This design was run with a modified .lib file in place of the original IHP SG13G2 PDK's. Gate delays, capacitances and power were changed (see the excerpt below), so these are not the results of the original IHP SG13G2. The PDK's .lef, .gds and wire RC files are unchanged.

$ cat src/rtl/gbe_bframe_status_if.sv
// rtl/gbe_bframe_status_if.sv - TX word stream, control and status signals of gbe_bframe_status
interface gbe_bframe_status_if;
    logic        in_valid;
    logic        in_eof;
    logic        in_overflow;
    logic        in_link_up;
    logic        ctrl_clr;
    logic [31:0] user_data_out;
    logic        frame_done;
    logic        frame_bad;

    modport master (
        output in_valid, in_eof, in_overflow, in_link_up, ctrl_clr,
        input  user_data_out, frame_done, frame_bad
    );

    modport slave (
        input  in_valid, in_eof, in_overflow, in_link_up, ctrl_clr,
        output user_data_out, frame_done, frame_bad
    );
endinterface

$ cat src/rtl/gbe_bframe_status.sv
// rtl/gbe_bframe_status.sv - per-frame GbE TX status word; length check enabled by BFRAME_LEN_CHECK_EN
module gbe_bframe_status #(
    parameter int EXP_LEN = 128,
    parameter int LEN_W   = 16
) (
    input  logic               user_clk,
    input  logic               user_rst,
    gbe_bframe_status_if.slave bus
);
    typedef enum logic [1:0] {
        S_IDLE    = 2'd0,
        S_FRAME   = 2'd1,
        S_DISCARD = 2'd2,
        S_ILLEGAL = 2'd3
    } state_t;

    state_t      state_q, state_d;
    logic        err_q, err_d;
    logic        done_q, done_d;
    logic        bad_q, bad_d;
    logic        link_q;
    logic        ovf_q, ovf_d;
    logic [11:0] bad_cnt_q, bad_cnt_d;
    logic [15:0] good_cnt_q, good_cnt_d;
    logic        err_now;
    logic        len_bad;

    assign err_now = bus.in_overflow | ~bus.in_link_up;

`ifdef BFRAME_LEN_CHECK_EN
    logic [LEN_W-1:0] len_q, len_d, len_next;

    // len_q is zero whenever idle, so len_next is the word count including the current word
    assign len_next = (len_q == {LEN_W{1'b1}}) ? len_q : len_q + LEN_W'(1);
    assign len_bad  = (len_next != LEN_W'(EXP_LEN));

    always_comb begin
        len_d = len_q;
        if (state_d == S_IDLE) begin
            len_d = '0;
        end else if (bus.in_valid) begin
            len_d = len_next;
        end
    end

    always_ff @(posedge user_clk or posedge user_rst) begin
        if (user_rst) begin
            len_q <= '0;
        end else begin
            len_q <= len_d;
        end
    end
`else
    logic unused_cfg;
    assign len_bad    = 1'b0;
    assign unused_cfg = (EXP_LEN == LEN_W);
`endif

    always_comb begin
        state_d    = state_q;
        err_d      = err_q;
        done_d     = 1'b0;
        bad_d      = 1'b0;
        ovf_d      = bus.in_overflow | (ovf_q & ~bus.ctrl_clr);
        good_cnt_d = good_cnt_q;
        bad_cnt_d  = bad_cnt_q;

        case (state_q)
            S_IDLE: begin
                err_d = 1'b0;
                if (bus.in_valid) begin
                    if (bus.in_eof) begin
                        done_d = 1'b1;
                        bad_d  = err_now | len_bad;
                    end else begin
                        state_d = S_FRAME;
                        err_d   = err_now;
                    end
                end
            end
            S_FRAME: begin
                if (bus.in_valid && bus.in_eof) begin
                    done_d  = 1'b1;
                    bad_d   = err_q | err_now | len_bad;
                    state_d = S_IDLE;
                    err_d   = 1'b0;
                end else if (err_q || err_now) begin
                    state_d = S_DISCARD;
                    err_d   = 1'b1;
                end
            end
            S_DISCARD: begin
                if (bus.in_valid && bus.in_eof) begin
                    done_d  = 1'b1;
                    bad_d   = 1'b1;
                    state_d = S_IDLE;
                    err_d   = 1'b0;
                end
            end
            default: begin
                state_d = S_IDLE;
                err_d   = 1'b0;
            end
        endcase

        // a clear in the classification cycle drops that frame from both counts
        if (bus.ctrl_clr) begin
            good_cnt_d = '0;
            bad_cnt_d  = '0;
        end else if (done_d) begin
            if (bad_d) begin
                if (bad_cnt_q != 12'hFFF) begin
                    bad_cnt_d = bad_cnt_q + 12'd1;
                end
            end else begin
                good_cnt_d = good_cnt_q + 16'd1;
            end
        end
    end

    always_ff @(posedge user_clk or posedge user_rst) begin
        if (user_rst) begin
            state_q    <= S_IDLE;
            err_q      <= 1'b0;
            done_q     <= 1'b0;
            bad_q      <= 1'b0;
            link_q     <= 1'b0;
            ovf_q      <= 1'b0;
            good_cnt_q <= '0;
            bad_cnt_q  <= '0;
        end else begin
            state_q    <= state_d;
            err_q      <= err_d;
            done_q     <= done_d;
            bad_q      <= bad_d;
            link_q     <= bus.in_link_up;
            ovf_q      <= ovf_d;
            good_cnt_q <= good_cnt_d;
            bad_cnt_q  <= bad_cnt_d;
        end
    end

    assign bus.user_data_out = {link_q, ovf_q, state_q, bad_cnt_q, good_cnt_q};
    assign bus.frame_done    = done_q;
    assign bus.frame_bad     = bad_q;
endmodule

$ cat src/flat_wrapper.sv
// flat-port wrapper written by rule: the top's interface ports become plain ports
module gbe_bframe_status_flat 
#(
    parameter int EXP_LEN = 128,
    parameter int LEN_W   = 16
)
  (user_clk, user_rst, bus_in_valid, bus_in_eof, bus_in_overflow, bus_in_link_up, bus_ctrl_clr, bus_user_data_out, bus_frame_done, bus_frame_bad);
  gbe_bframe_status_if bus_i ();
  input  logic user_clk;
  input  logic user_rst;
  input wire logic [$bits(bus_i.in_valid)-1:0] bus_in_valid;
  input wire logic [$bits(bus_i.in_eof)-1:0] bus_in_eof;
  input wire logic [$bits(bus_i.in_overflow)-1:0] bus_in_overflow;
  input wire logic [$bits(bus_i.in_link_up)-1:0] bus_in_link_up;
  input wire logic [$bits(bus_i.ctrl_clr)-1:0] bus_ctrl_clr;
  output wire logic [$bits(bus_i.user_data_out)-1:0] bus_user_data_out;
  output wire logic [$bits(bus_i.frame_done)-1:0] bus_frame_done;
  output wire logic [$bits(bus_i.frame_bad)-1:0] bus_frame_bad;
  assign bus_i.in_valid = bus_in_valid;
  assign bus_i.in_eof = bus_in_eof;
  assign bus_i.in_overflow = bus_in_overflow;
  assign bus_i.in_link_up = bus_in_link_up;
  assign bus_i.ctrl_clr = bus_ctrl_clr;
  assign bus_user_data_out = bus_i.user_data_out;
  assign bus_frame_done = bus_i.frame_done;
  assign bus_frame_bad = bus_i.frame_bad;
  gbe_bframe_status #(.EXP_LEN(EXP_LEN), .LEN_W(LEN_W)) u_core (.user_clk(user_clk), .user_rst(user_rst), .bus(bus_i));
endmodule
$ cat config.mk
export PLATFORM = ihp-sg13g2
export DESIGN_NAME = gbe_bframe_status_flat
export DESIGN_NICKNAME = d
export VERILOG_FILES = /design/src/rtl/gbe_bframe_status_if.sv /design/src/rtl/gbe_bframe_status.sv /design/src/flat_wrapper.sv
export SDC_FILE = /design/constraint.sdc
export NUM_CORES = 1
export LEC_CHECK = 0
export BUFFER_PORTS_ARGS = -buffer_cell sg13g2_buf_1
export CAP_MARGIN = 10
export CORE_MARGIN = 25
export CORE_UTILIZATION = 55
export CTS_CLUSTER_SIZE = 7
export DETAILED_ROUTE_END_ITERATION = 10
export GPL_TIMING_DRIVEN = 0
export LIB_FILES = /design/modified/sg13g2_stdcell_typ_1p20V_25C.lib
export PLACE_DENSITY_LB_ADDON = 0.3
export SETUP_SLACK_MARGIN = 0.05
export SYNTH_ARGS = -nofsm -noshare
export SYNTH_HDL_FRONTEND = slang
export SYNTH_SLANG_ARGS = --single-unit
$ cat constraint.sdc
create_clock -name user_clk -period 0.8 [get_ports user_clk]
set_input_delay 0 -clock user_clk [delete_from_list [all_inputs] [get_ports user_clk]]
set_output_delay 0 -clock user_clk [all_outputs]
set_load 0.01 [all_outputs]
$ cat ihp-sg13g2_excerpts/config.mk
# Some lines of ihp-sg13g2/config.mk
# A value set with ?= is a default, which the design's own settings replace.
export DONT_USE_CELLS += \
sg13g2_lgcp_1 \
sg13g2_sighold \
sg13g2_slgcp_1 \
sg13g2_dfrbp_2
export IO_PLACER_V ?= Metal2
export IO_PLACER_H ?= Metal3
export CORE_MARGIN ?= 17.5
export PLACE_DENSITY ?= 0.65
export MIN_ROUTING_LAYER    ?= Metal2
export MAX_ROUTING_LAYER    ?= Metal5
$ cat ihp-sg13g2_excerpts/tech.lef
# Some lines of ihp-sg13g2/lef/sg13g2_tech.lef
LAYER Metal1
  TYPE ROUTING ;
  DIRECTION HORIZONTAL ;
  PITCH 0.42 ;
  WIDTH 0.16 ;
END Metal1
LAYER Metal2
  TYPE ROUTING ;
  DIRECTION VERTICAL ;
  PITCH 0.48 ;
  WIDTH 0.20 ;
END Metal2
LAYER Metal3
  TYPE ROUTING ;
  DIRECTION HORIZONTAL ;
  PITCH 0.42 ;
  WIDTH 0.20 ;
END Metal3
LAYER Metal4
  TYPE ROUTING ;
  DIRECTION VERTICAL ;
  PITCH 0.48 ;
  WIDTH 0.20 ;
END Metal4
LAYER Metal5
  TYPE ROUTING ;
  DIRECTION HORIZONTAL ;
  PITCH 0.42 ;
  WIDTH 0.20 ;
END Metal5
# Some lines of ihp-sg13g2/lef/sg13g2_stdcell.lef
SITE CoreSite
  CLASS CORE ;
  SIZE 0.48 BY 3.78 ;
END CoreSite
$ cat ihp-sg13g2_excerpts/setRC.tcl
# Some lines of ihp-sg13g2/setRC.tcl
# kohm/um and pF/um, for estimates until the routed wires are extracted.
set_layer_rc -layer Metal2 -resistance 2.53519E-03 -capacitance 1.69121E-04
set_layer_rc -layer Metal3 -resistance 1.54329E-03 -capacitance 1.82832E-04
set_layer_rc -layer Metal4 -resistance 6.31424E-04 -capacitance 1.66454E-04
set_layer_rc -layer Metal5 -resistance 6.84051E-04 -capacitance 8.57431E-05
set_wire_rc -signal -resistance 2.07259E-03 -capacitance 1.73072E-04
set_wire_rc -clock -resistance 2.48603E-03 -capacitance 1.44812E-04
$ cat ihp-sg13g2_excerpts/modified/cells.lib
/* modified .lib (not the original values) */
/* Excerpt of the modified library that the flow read. It holds, for a selection of cell families,
   the type with the most instances after synthesis of the first run. It also covers part of the
   worst setup path after synthesis of the first run. Delay tables are given for some arcs of that
   path, cut to the rows and columns near its slews and loads. Of an arc's conditions, only those
   that set its delay on the path are kept. The other tables are samples, cut to their first index
   points. Other cells, attributes and tables are omitted. */
/* /design/modified/sg13g2_stdcell_typ_1p20V_25C.lib (modified) */
library (sg13g2_stdcell_typ_1p20V_25C) {
  delay_model : table_lookup;
  capacitive_load_unit (1,pf);
  leakage_power_unit : "1pW";
  time_unit : "1ns";
  voltage_unit : "1V";
  nom_voltage : 1.2;
  power_lut_template (POWER_7x7ds1) {
    variable_1 : input_transition_time;
    variable_2 : total_output_net_capacitance;
  }
  lu_table_template (TIMING_DELAY_7x7ds1) {
    variable_1 : input_net_transition;
    variable_2 : total_output_net_capacitance;
  }
  power_lut_template (passive_POWER_7x1ds1) {
    variable_1 : input_transition_time;
  }
  cell (sg13g2_a21oi_1) {
    area : 9.072;
    cell_leakage_power : 232.388;
    pin (Y) {
      direction : "output";
      function : "!((A1*A2)+B1)";
      max_capacitance : 0.3;
      timing () {
        related_pin : "A1";
        timing_sense : negative_unate;
        timing_type : combinational;
        cell_rise (TIMING_DELAY_7x7ds1) {
          index_1 ("0.0186, 0.0966");
          index_2 ("0.001, 0.0234");
          values ( \
            "0.0290843, 0.110796", \
            "0.0450416, 0.13092" \
          );
        }
      }
    }
    pin (A1) {
      direction : "input";
      capacitance : 0.0029235;
      rise_capacitance : 0.00289634;
      fall_capacitance : 0.00295066;
    }
    pin (A2) {
      direction : "input";
      capacitance : 0.00295801;
      rise_capacitance : 0.00300295;
      fall_capacitance : 0.00291307;
    }
    pin (B1) {
      direction : "input";
      capacitance : 0.00279194;
      rise_capacitance : 0.00286034;
      fall_capacitance : 0.00272356;
    }
  }
  cell (sg13g2_and2_1) {
    area : 9.072;
    cell_leakage_power : 287.605;
    pin (X) {
      direction : "output";
      function : "(A*B)";
      max_capacitance : 0.3;
      timing () {
        related_pin : "B";
        timing_sense : positive_unate;
        timing_type : combinational;
        cell_fall (TIMING_DELAY_7x7ds1) {
          index_1 ("0.0186, 0.0966");
          index_2 ("0.001, 0.0234");
          values ( \
            "0.0473125, 0.090833", \
            "0.0749717, 0.119363" \
          );
        }
      }
    }
    pin (A) {
      direction : "input";
      capacitance : 0.00340703;
      rise_capacitance : 0.00340946;
      fall_capacitance : 0.00340459;
    }
    pin (B) {
      direction : "input";
      capacitance : 0.0033984;
      rise_capacitance : 0.00346993;
      fall_capacitance : 0.00332687;
    }
  }
  cell (sg13g2_buf_1) {
    area : 7.2576;
    cell_leakage_power : 225.047;
    pin (X) {
      direction : "output";
      function : "A";
      max_capacitance : 0.3;
    }
    pin (A) {
      direction : "input";
      capacitance : 0.00264817;
      rise_capacitance : 0.00268249;
      fall_capacitance : 0.00261384;
    }
  }
  cell (sg13g2_buf_8) {
    area : 23.5872;
    pin (X) {
      direction : "output";
      function : "A";
      max_capacitance : 2.4;
      timing () {
        related_pin : "A";
        timing_sense : positive_unate;
        timing_type : combinational;
        cell_fall (TIMING_DELAY_7x7ds1) {
          index_1 ("0.0186, 0.0966");
          index_2 ("0.001, 0.1872");
          values ( \
            "0.0586279, 0.119583", \
            "0.0931841, 0.155264" \
          );
        }
      }
    }
    pin (A) {
      direction : "input";
      capacitance : 0.010022;
      rise_capacitance : 0.0101894;
      fall_capacitance : 0.00985458;
    }
  }
  cell (sg13g2_dfrbpq_1) {
    area : 48.9888;
    cell_leakage_power : 724.933;
    pin (Q) {
      direction : "output";
      function : "IQ";
      max_capacitance : 0.3;
      timing () {
        related_pin : "CLK";
        timing_sense : non_unate;
        timing_type : rising_edge;
        cell_fall (TIMING_DELAY_7x7ds1) {
          index_1 ("0.0186, 0.0966");
          index_2 ("0.001, 0.0234, 0.039, 0.0648");
          values ( \
            "0.0771425, 0.104559, 0.121866, 0.150429", \
            "0.095947, 0.123426, 0.140801, 0.16935" \
          );
        }
      }
    }
    pin (CLK) {
      direction : "input";
      capacitance : 0.00271429;
      rise_capacitance : 0.00290996;
      fall_capacitance : 0.002486;
      internal_power () {
        rise_power (passive_POWER_7x1ds1) {
          index_1 ("0.0186, 0.0966");
          values ( \
            "0.0208785, 0.0201483" \
          );
        }
      }
    }
    pin (D) {
      direction : "input";
      capacitance : 0.00139123;
      rise_capacitance : 0.00138134;
      fall_capacitance : 0.00140113;
    }
    pin (RESET_B) {
      direction : "input";
      capacitance : 0.00498493;
      rise_capacitance : 0.00499466;
      fall_capacitance : 0.00497681;
    }
    ff (IQ,IQN) {
      clear : "RESET_B'";
      clocked_on : "CLK";
      next_state : "D";
    }
  }
  cell (sg13g2_inv_1) {
    area : 5.4432;
    cell_leakage_power : 91.9847;
    pin (Y) {
      direction : "output";
      function : "!(A)";
      max_capacitance : 0.3;
      timing () {
        related_pin : "A";
        timing_sense : negative_unate;
        timing_type : combinational;
        cell_rise (TIMING_DELAY_7x7ds1) {
          index_1 ("0.0186, 0.0966");
          index_2 ("0.001, 0.0234, 0.039");
          values ( \
            "0.0150122, 0.0619747, 0.09354", \
            "0.0290784, 0.0929867, 0.12581" \
          );
        }
      }
    }
    pin (A) {
      direction : "input";
      capacitance : 0.0025807;
      rise_capacitance : 0.00262728;
      fall_capacitance : 0.00253414;
    }
  }
  cell (sg13g2_mux2_1) {
    area : 18.144;
    cell_leakage_power : 436.02;
    pin (X) {
      direction : "output";
      function : "(!S*A0)+(S*A1)";
      max_capacitance : 0.3;
      timing () {
        related_pin : "S";
        timing_sense : negative_unate;
        timing_type : combinational;
        when : "(A0 * !A1)";
        cell_fall (TIMING_DELAY_7x7ds1) {
          index_1 ("0.0186, 0.0966");
          index_2 ("0.001, 0.0234, 0.039");
          values ( \
            "0.0817781, 0.120764, 0.142078", \
            "0.101475, 0.140418, 0.161805" \
          );
        }
      }
      internal_power () {
        related_pin : "S";
        rise_power (POWER_7x7ds1) {
          index_1 ("0.0186, 0.0966, 0.174");
          index_2 ("0.001, 0.0234, 0.039");
          values ( \
            "0.0134336, 0.0139969, 0.0140376", \
            "0.0132984, 0.0138332, 0.0139196", \
            "0.0132523, 0.0136822, 0.0137734" \
          );
        }
      }
    }
    pin (A0) {
      direction : "input";
      capacitance : 0.00266933;
      rise_capacitance : 0.00271009;
      fall_capacitance : 0.00262856;
    }
    pin (A1) {
      direction : "input";
      capacitance : 0.00276923;
      rise_capacitance : 0.00280982;
      fall_capacitance : 0.00272863;
    }
    pin (S) {
      direction : "input";
      capacitance : 0.0048483;
      rise_capacitance : 0.00489273;
      fall_capacitance : 0.00480387;
    }
  }
  cell (sg13g2_nand4_1) {
    area : 10.8864;
    cell_leakage_power : 150.178;
    pin (Y) {
      direction : "output";
      function : "!(A*B*C*D)";
      max_capacitance : 0.3;
      timing () {
        related_pin : "A";
        timing_sense : negative_unate;
        timing_type : combinational;
        cell_rise (TIMING_DELAY_7x7ds1) {
          index_1 ("0.0186, 0.0966, 0.174");
          index_2 ("0.001, 0.0234");
          values ( \
            "0.0133547, 0.0444687", \
            "0.0257374, 0.065659", \
            "0.0318851, 0.0825572" \
          );
        }
      }
    }
    pin (A) {
      direction : "input";
      capacitance : 0.003072;
      rise_capacitance : 0.00310564;
      fall_capacitance : 0.00303835;
    }
    pin (B) {
      direction : "input";
      capacitance : 0.00322106;
      rise_capacitance : 0.00332447;
      fall_capacitance : 0.00311765;
    }
    pin (C) {
      direction : "input";
      capacitance : 0.0032411;
      rise_capacitance : 0.00335811;
      fall_capacitance : 0.0031241;
    }
    pin (D) {
      direction : "input";
      capacitance : 0.00320929;
      rise_capacitance : 0.00333976;
      fall_capacitance : 0.00307884;
    }
  }
  cell (sg13g2_nor2_1) {
    area : 7.2576;
    cell_leakage_power : 89.5574;
    pin (Y) {
      direction : "output";
      function : "!(A+B)";
      max_capacitance : 0.3;
      internal_power () {
        related_pin : "B";
        rise_power (POWER_7x7ds1) {
          index_1 ("0.0186, 0.0966");
          index_2 ("0.001, 0.0234");
          values ( \
            "0.0025335, 0.00300736", \
            "0.00243888, 0.00272008" \
          );
        }
      }
    }
    pin (A) {
      direction : "input";
      capacitance : 0.00380085;
      rise_capacitance : 0.00376523;
      fall_capacitance : 0.00383647;
    }
    pin (B) {
      direction : "input";
      capacitance : 0.00364882;
      rise_capacitance : 0.00374096;
      fall_capacitance : 0.00355668;
    }
  }
  cell (sg13g2_nor3_1) {
    area : 9.072;
    pin (Y) {
      direction : "output";
      function : "!(A+B+C)";
      max_capacitance : 0.3;
      timing () {
        related_pin : "A";
        timing_sense : negative_unate;
        timing_type : combinational;
        cell_rise (TIMING_DELAY_7x7ds1) {
          index_1 ("0.0186, 0.0966");
          index_2 ("0.001, 0.0234, 0.039");
          values ( \
            "0.039151, 0.140557, 0.210192", \
            "0.0521934, 0.154522, 0.224376" \
          );
        }
      }
    }
    pin (A) {
      direction : "input";
      capacitance : 0.00376372;
      rise_capacitance : 0.00371266;
      fall_capacitance : 0.00381477;
    }
    pin (B) {
      direction : "input";
      capacitance : 0.00377783;
      rise_capacitance : 0.00376581;
      fall_capacitance : 0.00378985;
    }
    pin (C) {
      direction : "input";
      capacitance : 0.00362345;
      rise_capacitance : 0.00372023;
      fall_capacitance : 0.00352667;
    }
  }
  cell (sg13g2_o21ai_1) {
    area : 9.072;
    cell_leakage_power : 159.566;
    pin (Y) {
      direction : "output";
      function : "!((A1+A2)*B1)";
      max_capacitance : 0.3;
      timing () {
        related_pin : "A1";
        timing_sense : negative_unate;
        timing_type : combinational;
        cell_rise (TIMING_DELAY_7x7ds1) {
          index_1 ("0.0186, 0.0966, 0.174");
          index_2 ("0.001, 0.0234, 0.039");
          values ( \
            "0.0427786, 0.143121, 0.21183", \
            "0.0610229, 0.16386, 0.23275", \
            "0.0728858, 0.18161, 0.250751" \
          );
        }
      }
    }
    pin (A1) {
      direction : "input";
      capacitance : 0.00448416;
      rise_capacitance : 0.00460736;
      fall_capacitance : 0.00436096;
    }
    pin (A2) {
      direction : "input";
      capacitance : 0.004443;
      rise_capacitance : 0.00469163;
      fall_capacitance : 0.00419437;
    }
    pin (B1) {
      direction : "input";
      capacitance : 0.00426881;
      rise_capacitance : 0.00438849;
      fall_capacitance : 0.00414912;
    }
  }
  cell (sg13g2_or3_2) {
    area : 14.5152;
    cell_leakage_power : 276.024;
    pin (X) {
      direction : "output";
      function : "(A+B+C)";
      max_capacitance : 0.6;
      timing () {
        related_pin : "B";
        timing_sense : positive_unate;
        timing_type : combinational;
        cell_fall (TIMING_DELAY_7x7ds1) {
          index_1 ("0.0186, 0.0966, 0.174");
          index_2 ("0.001, 0.0468, 0.078");
          values ( \
            "0.113576, 0.177237, 0.205674", \
            "0.133665, 0.197555, 0.226339", \
            "0.150197, 0.214526, 0.24331" \
          );
        }
      }
    }
    pin (A) {
      direction : "input";
      capacitance : 0.00328383;
      rise_capacitance : 0.00329435;
      fall_capacitance : 0.00327329;
    }
    pin (B) {
      direction : "input";
      capacitance : 0.00320236;
      rise_capacitance : 0.00324654;
      fall_capacitance : 0.00315817;
    }
    pin (C) {
      direction : "input";
      capacitance : 0.00304382;
      rise_capacitance : 0.00316865;
      fall_capacitance : 0.00291899;
    }
  }
  cell (sg13g2_xnor2_1) {
    area : 14.5152;
    cell_leakage_power : 214.244;
    pin (Y) {
      direction : "output";
      function : "!(A^B)";
      max_capacitance : 0.3;
      timing () {
        related_pin : "A";
        timing_sense : non_unate;
        timing_type : combinational;
        cell_rise (TIMING_DELAY_7x7ds1) {
          index_1 ("0.0186, 0.0966");
          index_2 ("0.001, 0.0234, 0.039");
          values ( \
            "0.0484125, 0.165909, 0.245949", \
            "0.0729246, 0.194539, 0.274902" \
          );
        }
      }
    }
    pin (A) {
      direction : "input";
      capacitance : 0.00505961;
      rise_capacitance : 0.00508948;
      fall_capacitance : 0.00502974;
    }
    pin (B) {
      direction : "input";
      capacitance : 0.00457948;
      rise_capacitance : 0.00459865;
      fall_capacitance : 0.00456031;
    }
  }
}
(results with the modified .lib)
# After elaboration in Yosys (flattened, before gate mapping)
# Index checks and enable logic that the tools add are counted.
dict set report totals {
  regBits 35
  input_bits 7
  output_inout_bits 34
  word_cells 62
}
dict set report classes {
  add_sub_neg 2
  n_eq_ne 8
  muxes 27
  n_bitwise 6
  n_reduce_logical 11
}
# operator n
set ops {}
lappend ops {{12-bit two-way mux} 4}
lappend ops {{16-bit two-way mux} 3}
lappend ops {{16-bit by 1-bit adder with 16-bit output (second input constant)} 1}
lappend ops {{12-bit by 1-bit adder with 12-bit output (second input constant)} 1}
lappend ops {{12-bit != test (second input constant)} 1}
lappend ops {{1-bit two-way mux} 11}
lappend ops {{2-bit two-way mux} 5}
lappend ops {{2-bit != test (second input constant)} 3}
lappend ops {{1-bit one-hot mux with 3 select lines} 2}
lappend ops {{2-bit one-hot mux with 3 select lines} 1}
lappend ops {{2-bit nonzero test} 3}
lappend ops {{2-bit AND reduction} 2}
lappend ops {{4-bit AND reduction} 1}
lappend ops {{3-bit by 1-bit != test with 1-bit output (second input constant)} 1}
lappend ops {{1-bit bitwise OR} 3}
lappend ops {{3-bit AND reduction} 1}
lappend ops {{2-bit by 1-bit == test with 1-bit output (second input constant)} 1}
lappend ops {{2-bit == test (second input constant)} 1}
lappend ops {{2-bit logical NOT} 1}
lappend ops {{2-bit by 1-bit != test with 1-bit output (second input constant)} 1}
lappend ops {{1-bit inverter} 2}
lappend ops {{1-bit one-hot mux with 2 select lines} 1}
lappend ops {{2-bit OR reduction} 1}
lappend ops {{1-bit bitwise AND} 1}
lappend ops {{other kinds (2)} 2}

# Logic depth before layout (Yosys ltp)
# Gate-level depths: netlist of the first run.
dict set report logic_depth {
  ltp_word 8
  depth_mapped 6
  ltp_nobuf 6
}

# Least setup slack after synthesis of the first run
# OpenSTA, ideal clock, no wires.
dict set report synth_timing {
  path_kind {register to register}
  start {reg u_core.state_q[0]}
  end {reg u_core.good_cnt_q[8]}
  setup_ps 59
  arrival_ps 593
  required_time_ps 741
  slack_ps 148
  stages_incl_launch_ff 6
  path_buffers 1
  synth_period_minus_slack_ps 652
  path_cell_list {dfrbpq_1 and2_1 or3_2 buf_8 nor3_1 mux2_1}
}
dict set report synth_between {
  elab_chain_cells 5
  word_cells_on_any_way 9
  cone_classes {eq/ne (3); mux (2); reduce/logical (4)}
}
# item line_no
set synth_lines {}
lappend synth_lines {{start, declared} gbe_bframe_status.sv:17} ;# state_t state_q, state_d;
lappend synth_lines {{start signal, assigned} gbe_bframe_status.sv:132} ;# state_q <= state_d;
lappend synth_lines {{2-bit by 1-bit == test with 1-bit output / 2-bit == test (equally long branches)} gbe_bframe_status.sv:68} ;# case (state_q)
lappend synth_lines {{2-bit OR reduction (no line)} --}
lappend synth_lines {{1-bit one-hot mux with 2 select lines} gbe_bframe_status.sv:68}
lappend synth_lines {{2-bit nonzero test (no line)} --}
lappend synth_lines {{2-bit AND reduction (no line) *} --}
lappend synth_lines {{end signal, assigned} gbe_bframe_status.sv:138} ;# good_cnt_q <= good_cnt_d;
lappend synth_lines {{end, declared} gbe_bframe_status.sv:24} ;# logic [15:0] good_cnt_q, good_cnt_d;
# Every way passes the cells marked *; elsewhere a longest branch is shown, timed or not.
# A chain may end at the register's enable or synchronous reset.

# Worst setup path in the final report of the first run
dict set report layout_timing {
  start {reg u_core.good_cnt_q[1]}
  end {reg u_core.good_cnt_q[13]}
}
dict set report layout_between {
  elab_chain_cells 4
}
# item line_no
set layout_lines {}
lappend layout_lines {{16-bit by 1-bit adder with 16-bit output} gbe_bframe_status.sv:116} ;# good_cnt_d = good_cnt_q + 16'd1;
lappend layout_lines {{16-bit two-way mux} gbe_bframe_status.sv:111} ;# if (bad_d) begin
lappend layout_lines {{16-bit two-way mux} gbe_bframe_status.sv:110} ;# end else if (done_d) begin
lappend layout_lines {{16-bit two-way mux} gbe_bframe_status.sv:107} ;# if (bus.ctrl_clr) begin
# No other way between the ends. The select of a mux whose other input is x is not followed.

# The excerpt's cells in the synthesized netlist of the first run
# cell n total_area_um2
set synth_cell_usage {}
lappend synth_cell_usage {dfrbpq_1 35 1714.6}
lappend synth_cell_usage {nor2_1 24 174.2}
lappend synth_cell_usage {inv_1 17 92.5}
lappend synth_cell_usage {mux2_1 15 272.2}
lappend synth_cell_usage {nand4_1 12 130.6}
lappend synth_cell_usage {nor3_1 9 81.6}
lappend synth_cell_usage {o21ai_1 9 81.6}
lappend synth_cell_usage {a21oi_1 7 63.5}
lappend synth_cell_usage {buf_1 7 50.8}
lappend synth_cell_usage {and2_1 6 54.4}
lappend synth_cell_usage {or3_2 2 29.0}
lappend synth_cell_usage {xnor2_1 2 29.0}
lappend synth_cell_usage {buf_8 1 23.6}
lappend synth_cell_usage {{types not in the excerpt (16)} 68 742.1}
lappend synth_cell_usage {{all cells} 214 3539.9}

# Worst setup path after synthesis of the first run, arc by arc
# OpenSTA, ideal clock, no wires.
dict set report synth_path_start {
  path_kind {register to register}
  launch_clk_at_ns 0.0000
}
# cell pins edges input_transition_ns fanout load_cap_pF cell_delay_ns t_out_ns
set synth_arcs {}
lappend synth_arcs {dfrbpq_1 {CLK to Q} {rise to fall} 0.0000 7 0.0310 0.1085 0.1085}
lappend synth_arcs {and2_1 {B to X} {fall to fall} 0.0507 5 0.0177 0.0914 0.2000}
lappend synth_arcs {or3_2 {B to X} {fall to fall} 0.0495 5 0.0270 0.1577 0.3577}
lappend synth_arcs {buf_8 {A to X} {fall to fall} 0.0551 10 0.0359 0.0863 0.4440}
lappend synth_arcs {nor3_1 {A to Y} {fall to rise} 0.0279 1 0.0049 0.0584 0.5024}
lappend synth_arcs {mux2_1 {S to X} {rise to fall} 0.0522 1 0.0014 0.0910 0.5933}
dict set report synth_path_end {
  arrival_ns 0.5933
  required_time_ns 0.7415
  slack_ns 0.1482
}

(results with the modified .lib)
==> results of run 1 <==
[final timing paths]
check                                         to                  from  cells past startpoint  slack, ns
setup / recovery           u_core.good_cnt_q[13]  u_core.good_cnt_q[1]                      6       0.08
hold / removal              u_core.good_cnt_q[1]            bus_in_eof                      5       0.01
setup reg to reg           u_core.good_cnt_q[13]  u_core.good_cnt_q[1]                      6       0.08
hold reg to reg             u_core.good_cnt_q[5]  u_core.good_cnt_q[5]                      2       0.17
max in group asynchronous    u_core.bad_cnt_q[4]              user_rst                      5       0.14
min in group asynchronous   u_core.good_cnt_q[8]              user_rst                      3       0.13
[state kept, by name, summed over array words and instances, names as in the netlist]
register,cells
u_core.good_cnt_q,16
u_core.ovf_q,1
u_core.link_q,1
u_core.bus.frame_done,1
u_core.state_q,2
u_core.err_q,1
u_core.bad_cnt_q,12
u_core.bus.frame_bad,1
[critical path, delay by kind of cell (launching register included)]
kind | cells | cell delay, ns
multiplexers | 1 | 0.09
buffers and inverters | 2 | 0.18
flip-flops | 1 | 0.10
AND/OR/NAND/NOR | 3 | 0.27
[placed cells by master, fill, tap and decap left out, drive strengths merged, types with 5 or more instances in the layout]
cell / instances
a21oi: 7
dfrbpq: 35
a221oi: 5
nor2b: 13
and3: 5
inv: 17
nand2: 12
mux2: 16
nor4: 13
nand3: 5
nand4: 12
and2: 6
nor2: 24
nor3: 9
buf: 81
o21ai: 9
[power by group]
| group | internal [W] | total, W | switching (W) |
|---|---|---|---|
| Combinational | 0.000332 | 0.000603 | 0.000271 |
| Sequential | 0.00469 | 0.00476 | 0.0000695 |
| Clock | 0.000971 | 0.00140 | 0.000426 |
| Total | 0.00599 | 0.00676 | 0.000767 |
[final cells by class]
type	instances	area (um^2)	area share [%]
repair buffers	61	503	11.9
multi-input cells	152	1640	38.7
flip-flops and latches	35	1720	40.6
plain buffers	10	103	2.44
inverters	17	92.5	2.19
clock buffers	14	176	4.16
[cells by family after synthesis]
| group | Yosys count | synth area share, % |
|---|---|---|
| AND/OR/NAND/NOR | 112 | 30.4 |
| multiplexers | 16 | 8.25 |
| flip-flops | 35 | 48.4 |
| buffers and inverters | 27 | 5.54 |
| XOR/XNOR | 2 | 0.820 |
| AO/OA/AOI/OAI | 22 | 6.51 |
[per-layer routing]
layer	part of all wire [%]	track usage (%)
Metal2	50	14.2
Metal3	46	10.0
Metal4	3.5	0
Metal5	0	0
[metrics by stage]
stage / cells / setup slack (ns) / cell area [um^2]
final: 289 / 0.0763 / 4230
after global routing: 289 / 0.0454 / 4230
after CTS: 286 / 0.0491 / 4190
after detailed placement: 266 / -0.159 / 3920
after global placement: 253 / 0.0491 / 3820
after floorplan: 214 / 0.148 / 3540
[timing repair]
item                       in CTS  in global routing
pin swaps                       2                  1
hold buffers                    4                  0
resized for setup               6                  6
setup buffers                   2                  3
setup endpoints to repair      14                 11
hold endpoints to repair        4                  0
==> out/results.ini, run 1 <==
[clock_network]
cts_buffers = 9
clock-root-buffer = buf_4
clk_latency_ns = 0.21
clk_pin_slew_ns = 0.04
cts-htree-levels = 3
clock_sinks = 35
clk_path_buf_depth = 2
cts_tree = done

[critical_path]
endpoint_kind = flop
crit_type = flop to flop
cp_cell_sequence = and4_1 -> nand4_1 -> buf_4 -> buf_4 -> nor4_2 -> mux2_1
cp_common_cell = buf_4
startpoint_type = flop
worst-path-max-fanout = 8
cpMaxStageDelayCell = and4_1
arrival_ns = 0.88
cp_data_required_time_ns = 0.95
max_stage_delay_ns = 0.12

[die]
die_y_um = 130
die_x_um = 130
ioPinCount = 41
die_area_um2 = 17000
initial_utilization_pct = 58.8
row_count = 20
nWellTaps = 0
coreArea_um2 = 6020

[grt]
first_global_vias = 1829
grt_usage_pct = 5.96
grt_pass1_wl_um = 11600
antenna_found_initial = 0
grt_max_degree = 9
grt_overflow_total = 0

[place]
gp_congestion = 0.498
hpwl_um = 5540
io_buffers = 39

[timing]
fin_crit_ns = 0.724
clock_skew_ns = 0.00501
slew_violations = 0
tightest_slew_ns = 0.247
tns_ns = 0
hold_violations = 0
rsz0062_at_grt = true
drv_fanout = 0
max_freq_mhz = 1380
holdWs_ns = 0.0134
finalSetupViolCount = 0
slew-limit-headroom_pct = 90.2
period_share_pct = 90.5

[drt]
drt-vias-per-instance = 6.17
wire_per_inst_um = 25.1
drtAntennaViolNets = 0
drc = 0
drtIter0Drc = 98
vias = 1783
wl_metal4_um = 253
wl_metal3_um = 3340
drt-metal2-wl_um = 3660
routed_wl_um = 7250
first_pass_iters = 4

[layout]
fillCellCount = 309
area_growth_pct = 19.6
drive_gt1_share_pct = 11.1
fin_util_pct = 70.3
num_antenna_cells = 0
num-nets-final = 293

[synth]
yosysSeqAreaShare_pct = 48.4
synth_cell_type_count = 29
synth_top_area_share_pct = 48.4
synth_most_common_cell = dfrbpq_1
syn_area_um2 = 3540
ys_seq_elements = 35
synthTopCellsByCount = dfrbpq_1, nor2_1, inv_1
synthesis.nets = 221
synth_area_per_cell_um2 = 16.5
synth_cells = 214
yosys_warnings = 1
synth_ff_type = dfrbpq_1
synth_top_area_cell = dfrbpq_1
synthTopCellsByArea = dfrbpq_1, mux2_1, nor2_1

[min_path]
hold_path.class = input pin to flop

[run_status]
status = complete, no violations

[power]
finalPower_w = 0.00676
leakagePower_nw = 190
power_density_nw_per_um2 = 1600
ir_drop_uv = 23000

[job]
max-cap-violations = 0

Power figures use the tool's default switching activity.
==> run 2, diff against run 1 <==
--- a/config.mk
+++ b/config.mk
@@ -5,6 +5,7 @@
 export SDC_FILE = /design/constraint.sdc
 export NUM_CORES = 1
 export LEC_CHECK = 0
+export ABC_AREA = 1
 export BUFFER_PORTS_ARGS = -buffer_cell sg13g2_buf_1
 export CAP_MARGIN = 10
 export CORE_MARGIN = 25
(results with the modified .lib)
==> run 2 against run 1 <==
First-iteration DRC count shrank 42%. Clock-buffer cell count stayed put. Cell area shrank 5.0%. Clock skew down 0.0017 ns. Flip-flop and latch count is the same. Combinational power down 14%. Sequential power about the same. Global-route usage shrank 0.47 points. Die area fell by 3.6%. Clock power is essentially flat. Synthesized cell count is 6.5% higher. Area after synthesis fell by 5.8%.
==> out/results.ini, run 2 <==
[run_status]
status = complete, no violations

[timing]
slew_violations = 0  ; unchanged
slew-limit-headroom_pct = 91.3  ; +1.1 points
worst_slack_ns = 0.0795  ; +0.00324 ns
finalSetupViolCount = 0  ; unchanged
clock_skew_ns = 0.00326  ; -0.00175 ns
rsz0062_at_grt = true
hold_violations = 0  ; unchanged
max_freq_mhz = 1390  ; +0.45%
period_share_pct = 90.1  ; -0.41 points
holdWs_ns = 0.00652  ; -0.00690 ns
fin_crit_ns = 0.721  ; -0.00324 ns
drv_fanout = 0  ; unchanged
tightest_slew_ns = 0.219  ; -0.0280 ns

[layout]
drive_gt1_share_pct = 16.7  ; +5.6 points
top_regs = u_core.good_cnt_q x16, u_core.bad_cnt_q x12, u_core.state_q x2
largest_register_ffs = 16  ; unchanged
area_growth_pct = 20.6
final_common_cell = buf_1
num-nets-final = 304  ; +3.8%
stdcell_area_um2 = 4020  ; -5.0%
most-common-layout-cells = buf_1, nand2_1, dfrbpq_1
largest-register = u_core.good_cnt_q
fin_util_pct = 68.9  ; -1.4 points
fillCellCount = 290  ; -6.1%
num_antenna_cells = 0  ; unchanged

[drt]
drtIter0Drc = 57  ; -42%
routed_wl_um = 6190  ; -15%
drt-vias-per-instance = 5.29  ; -14%
first_pass_iters = 4  ; unchanged
wire_per_inst_um = 20.6  ; -18%
drtAntennaViolNets = 0  ; unchanged
vias = 1588  ; -11%
drc = 0  ; unchanged

[critical_path]
worst-path-max-fanout = 2  ; -6
crit_family = buffers and inverters
crit_buf_inv = 4  ; +2
cp_data_required_time_ns = 0.95  ; about the same
reg2regPathDepth = 12  ; +6
cp_cell_sequence = dlygate4sd3_1 -> buf_1 -> inv_1 -> nand4_1 -> dlygate4sd3_1 -> nand2_1
crit_type = input pin to flop
endpoint_kind = flop
cpMaxStageDelayCell = dlygate4sd3_1
crit_cells = 6  ; unchanged
cp_common_cell = dlygate4sd3_1
arrival_ns = 0.87  ; about the same
max_stage_delay_ns = 0.36  ; +0.24 ns
startpoint_type = input pin

[clock_network]
clk_path_buf_depth = 2  ; unchanged
cts_tree = done
cts_buffers = 9  ; unchanged
clk_pin_slew_ns = 0.04  ; about the same
clock-root-buffer = buf_4
clk_latency_ns = 0.21  ; about the same
cts-htree-levels = 3  ; unchanged
clock_sinks = 35  ; unchanged

[place]
pre_cts_ws_ns = -0.154  ; +0.00474 ns
hpwl_um = 4860  ; -12%
placed_area_um2 = 3690  ; -5.8%
io_buffers = 39  ; unchanged
gp_congestion = 0.489  ; -1.9%

[grt]
grt_usage_pct = 5.49  ; -0.47 points
grt_max_degree = 9  ; unchanged
grt_pass1_wl_um = 9720  ; -16%
antenna_found_initial = 0  ; unchanged
first_global_vias = 1577  ; -14%
grt_overflow_total = 0  ; unchanged

[die]
initial_utilization_pct = 57.1  ; -1.7 points
ioPinCount = 41  ; unchanged
row_count = 20  ; unchanged
die_area_um2 = 16300  ; -3.6%
die_x_um = 128  ; -1.8%
nWellTaps = 0  ; unchanged
coreArea_um2 = 5840  ; -3.0%
die_y_um = 128  ; -1.8%

[power]
seqPwrFrac_pct = 71.4  ; +1.0 points
switching_power_w = 0.000737  ; -3.9%
p_clk_share_pct = 20.8  ; about the same
p_int_w = 0.00593  ; -1.1%
comb_power_share_pct = 7.8  ; -1.1 points
leakagePower_nw = 195  ; +2.2%
finalPower_w = 0.00667  ; -1.4%
switching_share_pct = 11.1  ; -0.28 points
ir_drop_uv = 19700  ; -14%
power_density_nw_per_um2 = 1660  ; +3.8%

[synth]
yosys_warnings = 1  ; unchanged
synthTopCellsByArea = dfrbpq_1, nand2_1, nor2_1
yosysSeqAreaShare_pct = 51.4  ; +3.0 points
synth_area_per_cell_um2 = 14.6  ; -12%
synthTopCellsByCount = nand2_1, dfrbpq_1, nor2_1
synthesis.nets = 235  ; +6.3%
synth_ff_type = dfrbpq_1
synth_most_common_cell = nand2_1
syn_area_um2 = 3330  ; -5.8%
synth_top_area_share_pct = 51.4  ; +3.0 points
ys_seq_elements = 35  ; unchanged
synth_cell_type_count = 26  ; -10%
synth_cells = 228  ; +6.5%
synth_top_area_cell = dfrbpq_1

[job]
max-cap-violations = 0  ; unchanged

[min_path]
holdPathStages = 6  ; +1
hold_path.class = input pin to flop

[run 2: changes by cell type in the layout (fill, tap and decap cells not counted), sizes merged, moves of 4 or more]
cell	change
nor4	-13
mux2	-15
and2	-5
nand4	-5
nand2	+49
buf	-10
inv	+15
a221oi	-5
and3	-4
nor2	+10
nor3	+11
[run 2: metrics by stage]
step,setup TNS (ns),instances
CTS,0,299
detailed placement,-1.19,277
finish,0,300
floorplan,0,228
global route,0,300
global placement,0,267
[run 2: power by group through the flow]
stage	Sequential, W	Clock (W)	Combinational (W)
3_3_place_gp	0.00480	0	0.000422
5_1_grt	0.00477	0.00148	0.000567
4_1_cts	0.00476	0.00141	0.000503
3_5_place_dp	0.00480	0	0.000453
6_report	0.00476	0.00139	0.000519
2_1_floorplan	0.00481	0	0.000286
[run 2: logic make-up (layout without fill, tap and decap cells)]
group / count (synthesis) / in the layout / synth area share [%]
buf+inv: 37 / 109 / 7.13
mux: 1 / 1 / 0.544
compound gates: 14 / 14 / 4.08
simple gates: 141 / 141 / 36.8
flops: 35 / 35 / 51.4
[run 2: final timing paths]
check / slack (ns) / from / to
worst min-delay path: 0.007 / bus_in_overflow / u_core.state_q[0]
min in group asynchronous: 0.13 / user_rst / u_core.bad_cnt_q[7]
worst max-delay path: 0.08 / bus_in_eof / u_core.state_q[0]
max in group asynchronous: 0.39 / user_rst / u_core.good_cnt_q[10]
worst max register to register: 0.10 / u_core.bad_cnt_q[0] / u_core.bad_cnt_q[1]
worst min register to register: 0.15 / u_core.good_cnt_q[13] / u_core.good_cnt_q[13]
[run 2: worst min-delay path, delay by kind of cell]
| family | cells | cell delay (ns) |
|---|---|---|
| buf+inv | 3 | 0.13 |
| simple gates | 3 | 0.07 |
[run 2: area by class of cell]
class	instances	area (um^2)	area share (%)
multi-input combinational	156	1380	34.4
inverter	32	198	4.92
buffer	5	39.9	0.992
timing repair buffer	58	508	12.6
clock buffer	14	176	4.38
sequential	35	1720	42.7
[run 2: per-layer routing]
metal / wire length, um / vias up / GRT usage [%]
Metal5: 0 / - / 0
Metal2: 3430 / 676 / 14.6
Metal1: - / 888 / -
Metal3: 2630 / 24 / 8.15
Metal4: 127 / 0 / 0
[run 2: what timing repair did]
item                                   4_1_cts  5_1_grt
endpoints found under the hold margin       10        0
pin swaps                                    2        3
setup buffers                                2        2
setup endpoints to repair                    9        9
resized for setup                            5        3
hold buffers                                 6        0
cloned                                       0        0
==> run 3, diff against run 2 <==
--- a/config.mk
+++ b/config.mk
@@ -9,7 +9,7 @@
 export BUFFER_PORTS_ARGS = -buffer_cell sg13g2_buf_1
 export CAP_MARGIN = 10
 export CORE_MARGIN = 25
-export CORE_UTILIZATION = 55
+export CORE_UTILIZATION = 59
 export CTS_CLUSTER_SIZE = 7
 export DETAILED_ROUTE_END_ITERATION = 10
 export GPL_TIMING_DRIVEN = 0
==> constraint.sdc (replaced) <==
create_clock -name user_clk -period 0.9 [get_ports user_clk]
set_input_delay 0 -clock user_clk [delete_from_list [all_inputs] [get_ports user_clk]]
set_output_delay 0 -clock user_clk [all_outputs]
set_load 0.01 [all_outputs]
(results with the modified .lib)
==> run 3 against run 2 <==
Via count shrank 0.50%. Combinational power shrank 13%. First-iteration DRC count increased by 42%. Setup slack better by 0.0047 ns. Non-clock buffer count fell by 2. Clock-buffer cell count did not move. Largest cell class unchanged.
==> out/results.ini, run 3 (synthesized netlist as in run 2, its figures left out) <==
[place]
io_buffers = 39  ; unchanged
pre_cts_ws_ns = -0.0408  ; +0.114 ns
hpwl_um = 4950  ; +1.8%
gp_congestion = 0.501  ; +2.5%
dp_cells = 277  ; unchanged

[min_path]
holdPathStages = 2  ; -4
hold_path.class = flop to flop

[drt]
wl_metal4_um = 131  ; +3.1%
wire_per_inst_um = 21.3  ; +3.4%
routed_wl_um = 6350  ; +2.7%
first_pass_iters = 4  ; unchanged
drtIter0Drc = 81  ; +42%
drt-vias-per-instance = 5.30  ; +0.16%
drtAntennaViolNets = 0  ; unchanged
drc = 0  ; unchanged
vias = 1580  ; -0.50%
wl_metal3_um = 2600  ; -0.91%
drt-metal2-wl_um = 3620  ; +5.5%

[grt]
use_metal3_pct = 8.29  ; +0.13 points
first_global_vias = 1569  ; -0.51%
grt_usage_pct = 5.96  ; +0.47 points
antenna_found_initial = 0  ; unchanged
use_metal2_pct = 16.6  ; +2.0 points
grt.busiest_layer = Metal2
grt_overflow_total = 0  ; unchanged
grt_pass1_wl_um = 10300  ; +5.7%
grt_max_degree = 9  ; unchanged
use_metal4_pct = 0  ; unchanged

[layout]
most-common-layout-cells = buf_1, nand2_1, dfrbpq_1
area_growth_pct = 19.9
num-nets-final = 302  ; -0.66%
drive_gt1_share_pct = 16.8  ; +0.11 points
num_antenna_cells = 0  ; unchanged
largest_register_ffs = 16  ; unchanged
fin_util_pct = 74.8  ; +6.0 points
fillCellCount = 256  ; -12%
layoutNonFillerInstCount = 298  ; -0.67%
final_common_cell = buf_1
top_regs = u_core.good_cnt_q x16, u_core.bad_cnt_q x12, u_core.state_q x2
largest-register = u_core.good_cnt_q

[clock_network]
cts-htree-levels = 3  ; unchanged
clk_pin_slew_ns = 0.04  ; about the same
post-cts-setup-buffers = 0  ; -2
cts_buffers = 9  ; unchanged
clk_path_buf_depth = 2  ; unchanged
clock-root-buffer = buf_4
clock_sinks = 35  ; unchanged
clk_latency_ns = 0.21  ; about the same
cts_tree = done

[timing]
tightest_slew_ns = 0.207  ; -0.0121 ns
clock_skew_ns = 0.00672  ; +0.00346 ns
slew_violations = 0  ; unchanged
period_share_pct = 90.6
hold_violations = 0  ; unchanged
finalSetupViolCount = 0  ; unchanged
slew-limit-headroom_pct = 91.8  ; +0.48 points
fin_crit_ns = 0.816
worst_slack_ns = 0.0842  ; +0.00472 ns
holdWs_ns = 0.149  ; +0.143 ns
rsz0062_at_grt = true
drv_fanout = 0  ; unchanged
max_freq_mhz = 1230

[critical_path]
cp-startpoint = bus_ctrl_clr
arrival_ns = 0.97  ; +0.10 ns
setup.worst_path.end = u_core.bad_cnt_q[9]
startpoint_type = input pin
endpoint_kind = flop
reg2regPathDepth = 12  ; unchanged
r2r_setup_slack_ns = 0.12  ; +0.02 ns
crit_type = input pin to flop
worst-path-max-fanout = 8  ; +6
cp_data_required_time_ns = 1.06  ; +0.11 ns
r2r-end = u_core.bad_cnt_q[0]
worstReg2RegStart = u_core.bad_cnt_q[2]

[run_status]
status = complete, no violations

[power]
leakagePower_nw = 152  ; -22%
power_density_nw_per_um2 = 1480  ; -11%
ir_drop_uv = 18300  ; -7.1%

[job]
max-cap-violations = 0  ; unchanged

[die]
row_count = 19  ; -5.0%
coreArea_um2 = 5340  ; -8.5%
die_x_um = 125  ; -2.1%
nWellTaps = 0  ; unchanged
die_area_um2 = 15700  ; -4.2%
ioPinCount = 41  ; unchanged
die_y_um = 125  ; -2.1%
initial_utilization_pct = 62.4  ; +5.3 points

==> run 3: cell types whose count changed in the layout (fill, tap and decap cells not counted) <==
| cell | delta |
|---|---|
| dfrbpq_2 | -2 |
| buf_8 | -2 |
| dlygate4sd3_1 | +1 |
| buf_4 | +2 |
| buf_1 | -5 |
| dfrbpq_1 | +2 |
| buf_2 | +2 |
==> run 3: worst min path at each step <==
stage | start | end | slack, ns
after floorplan | bus_in_link_up | u_core.link_q | 0.02
after global placement | bus_in_link_up | u_core.link_q | 0.09
after detailed placement | bus_in_link_up | u_core.link_q | 0.09
after CTS | u_core.bad_cnt_q[9] | u_core.bad_cnt_q[9] | 0.15
after global routing | u_core.bad_cnt_q[9] | u_core.bad_cnt_q[9] | 0.16
final | u_core.bad_cnt_q[9] | u_core.bad_cnt_q[9] | 0.15
==> run 3: what timing repair did <==
item                       CTS  global route
hold buffers                 7             0
setup endpoints to repair    8            18
pin swaps                    0             0
gates cloned                 0             0
gates resized for setup      2             4
hold endpoints to repair    13             0
==> run 3: layer usage <==
layer / vias up / part of all wire (%)
Metal5: - / 0
Metal2: 671 / 57
Metal4: 0 / 2.1
Metal1: 885 / -
Metal3: 24 / 41
==> run 3: through the flow <==
| stage | setup TNS, ns | total power (W) | area [um^2] |
|---|---|---|---|
| floorplan | 0 | 0.00453 | 3330 |
| global placement | 0 | 0.00464 | 3620 |
| detailed placement | -0.297 | 0.00467 | 3690 |
| CTS | 0 | 0.00592 | 3980 |
| global route | 0 | 0.00603 | 4000 |
| finish | 0 | 0.00592 | 4000 |
==> run 3: layout make-up <==
cell class	instances	area [um^2]	area share [%]
flip-flops and latches	35	1710	42.9
multi-input cells	156	1380	34.6
repair buffers	56	488	12.2
inverters	32	198	4.95
clock buffers	14	176	4.40
plain buffers	5	39.9	0.998
==> run 3: worst max-delay path, cell delays in order <==
cell	delay [ns]
dlygate4sd3_1	0.34
buf_2	0.09
buf_1	0.15
inv_2	0.06
buf_2	0.10
buf_2	0.12
nand2_1	0.03
nor2_1	0.03
nand2_1	0.02
nand2_1	0.01
==> run 3: where the power goes <==
part | internal, W | switching, W | total [W]
Clock | 0.000863 | 0.000380 | 0.00124
Sequential | 0.00417 | 0.0000579 | 0.00422
Combinational | 0.000225 | 0.000227 | 0.000451
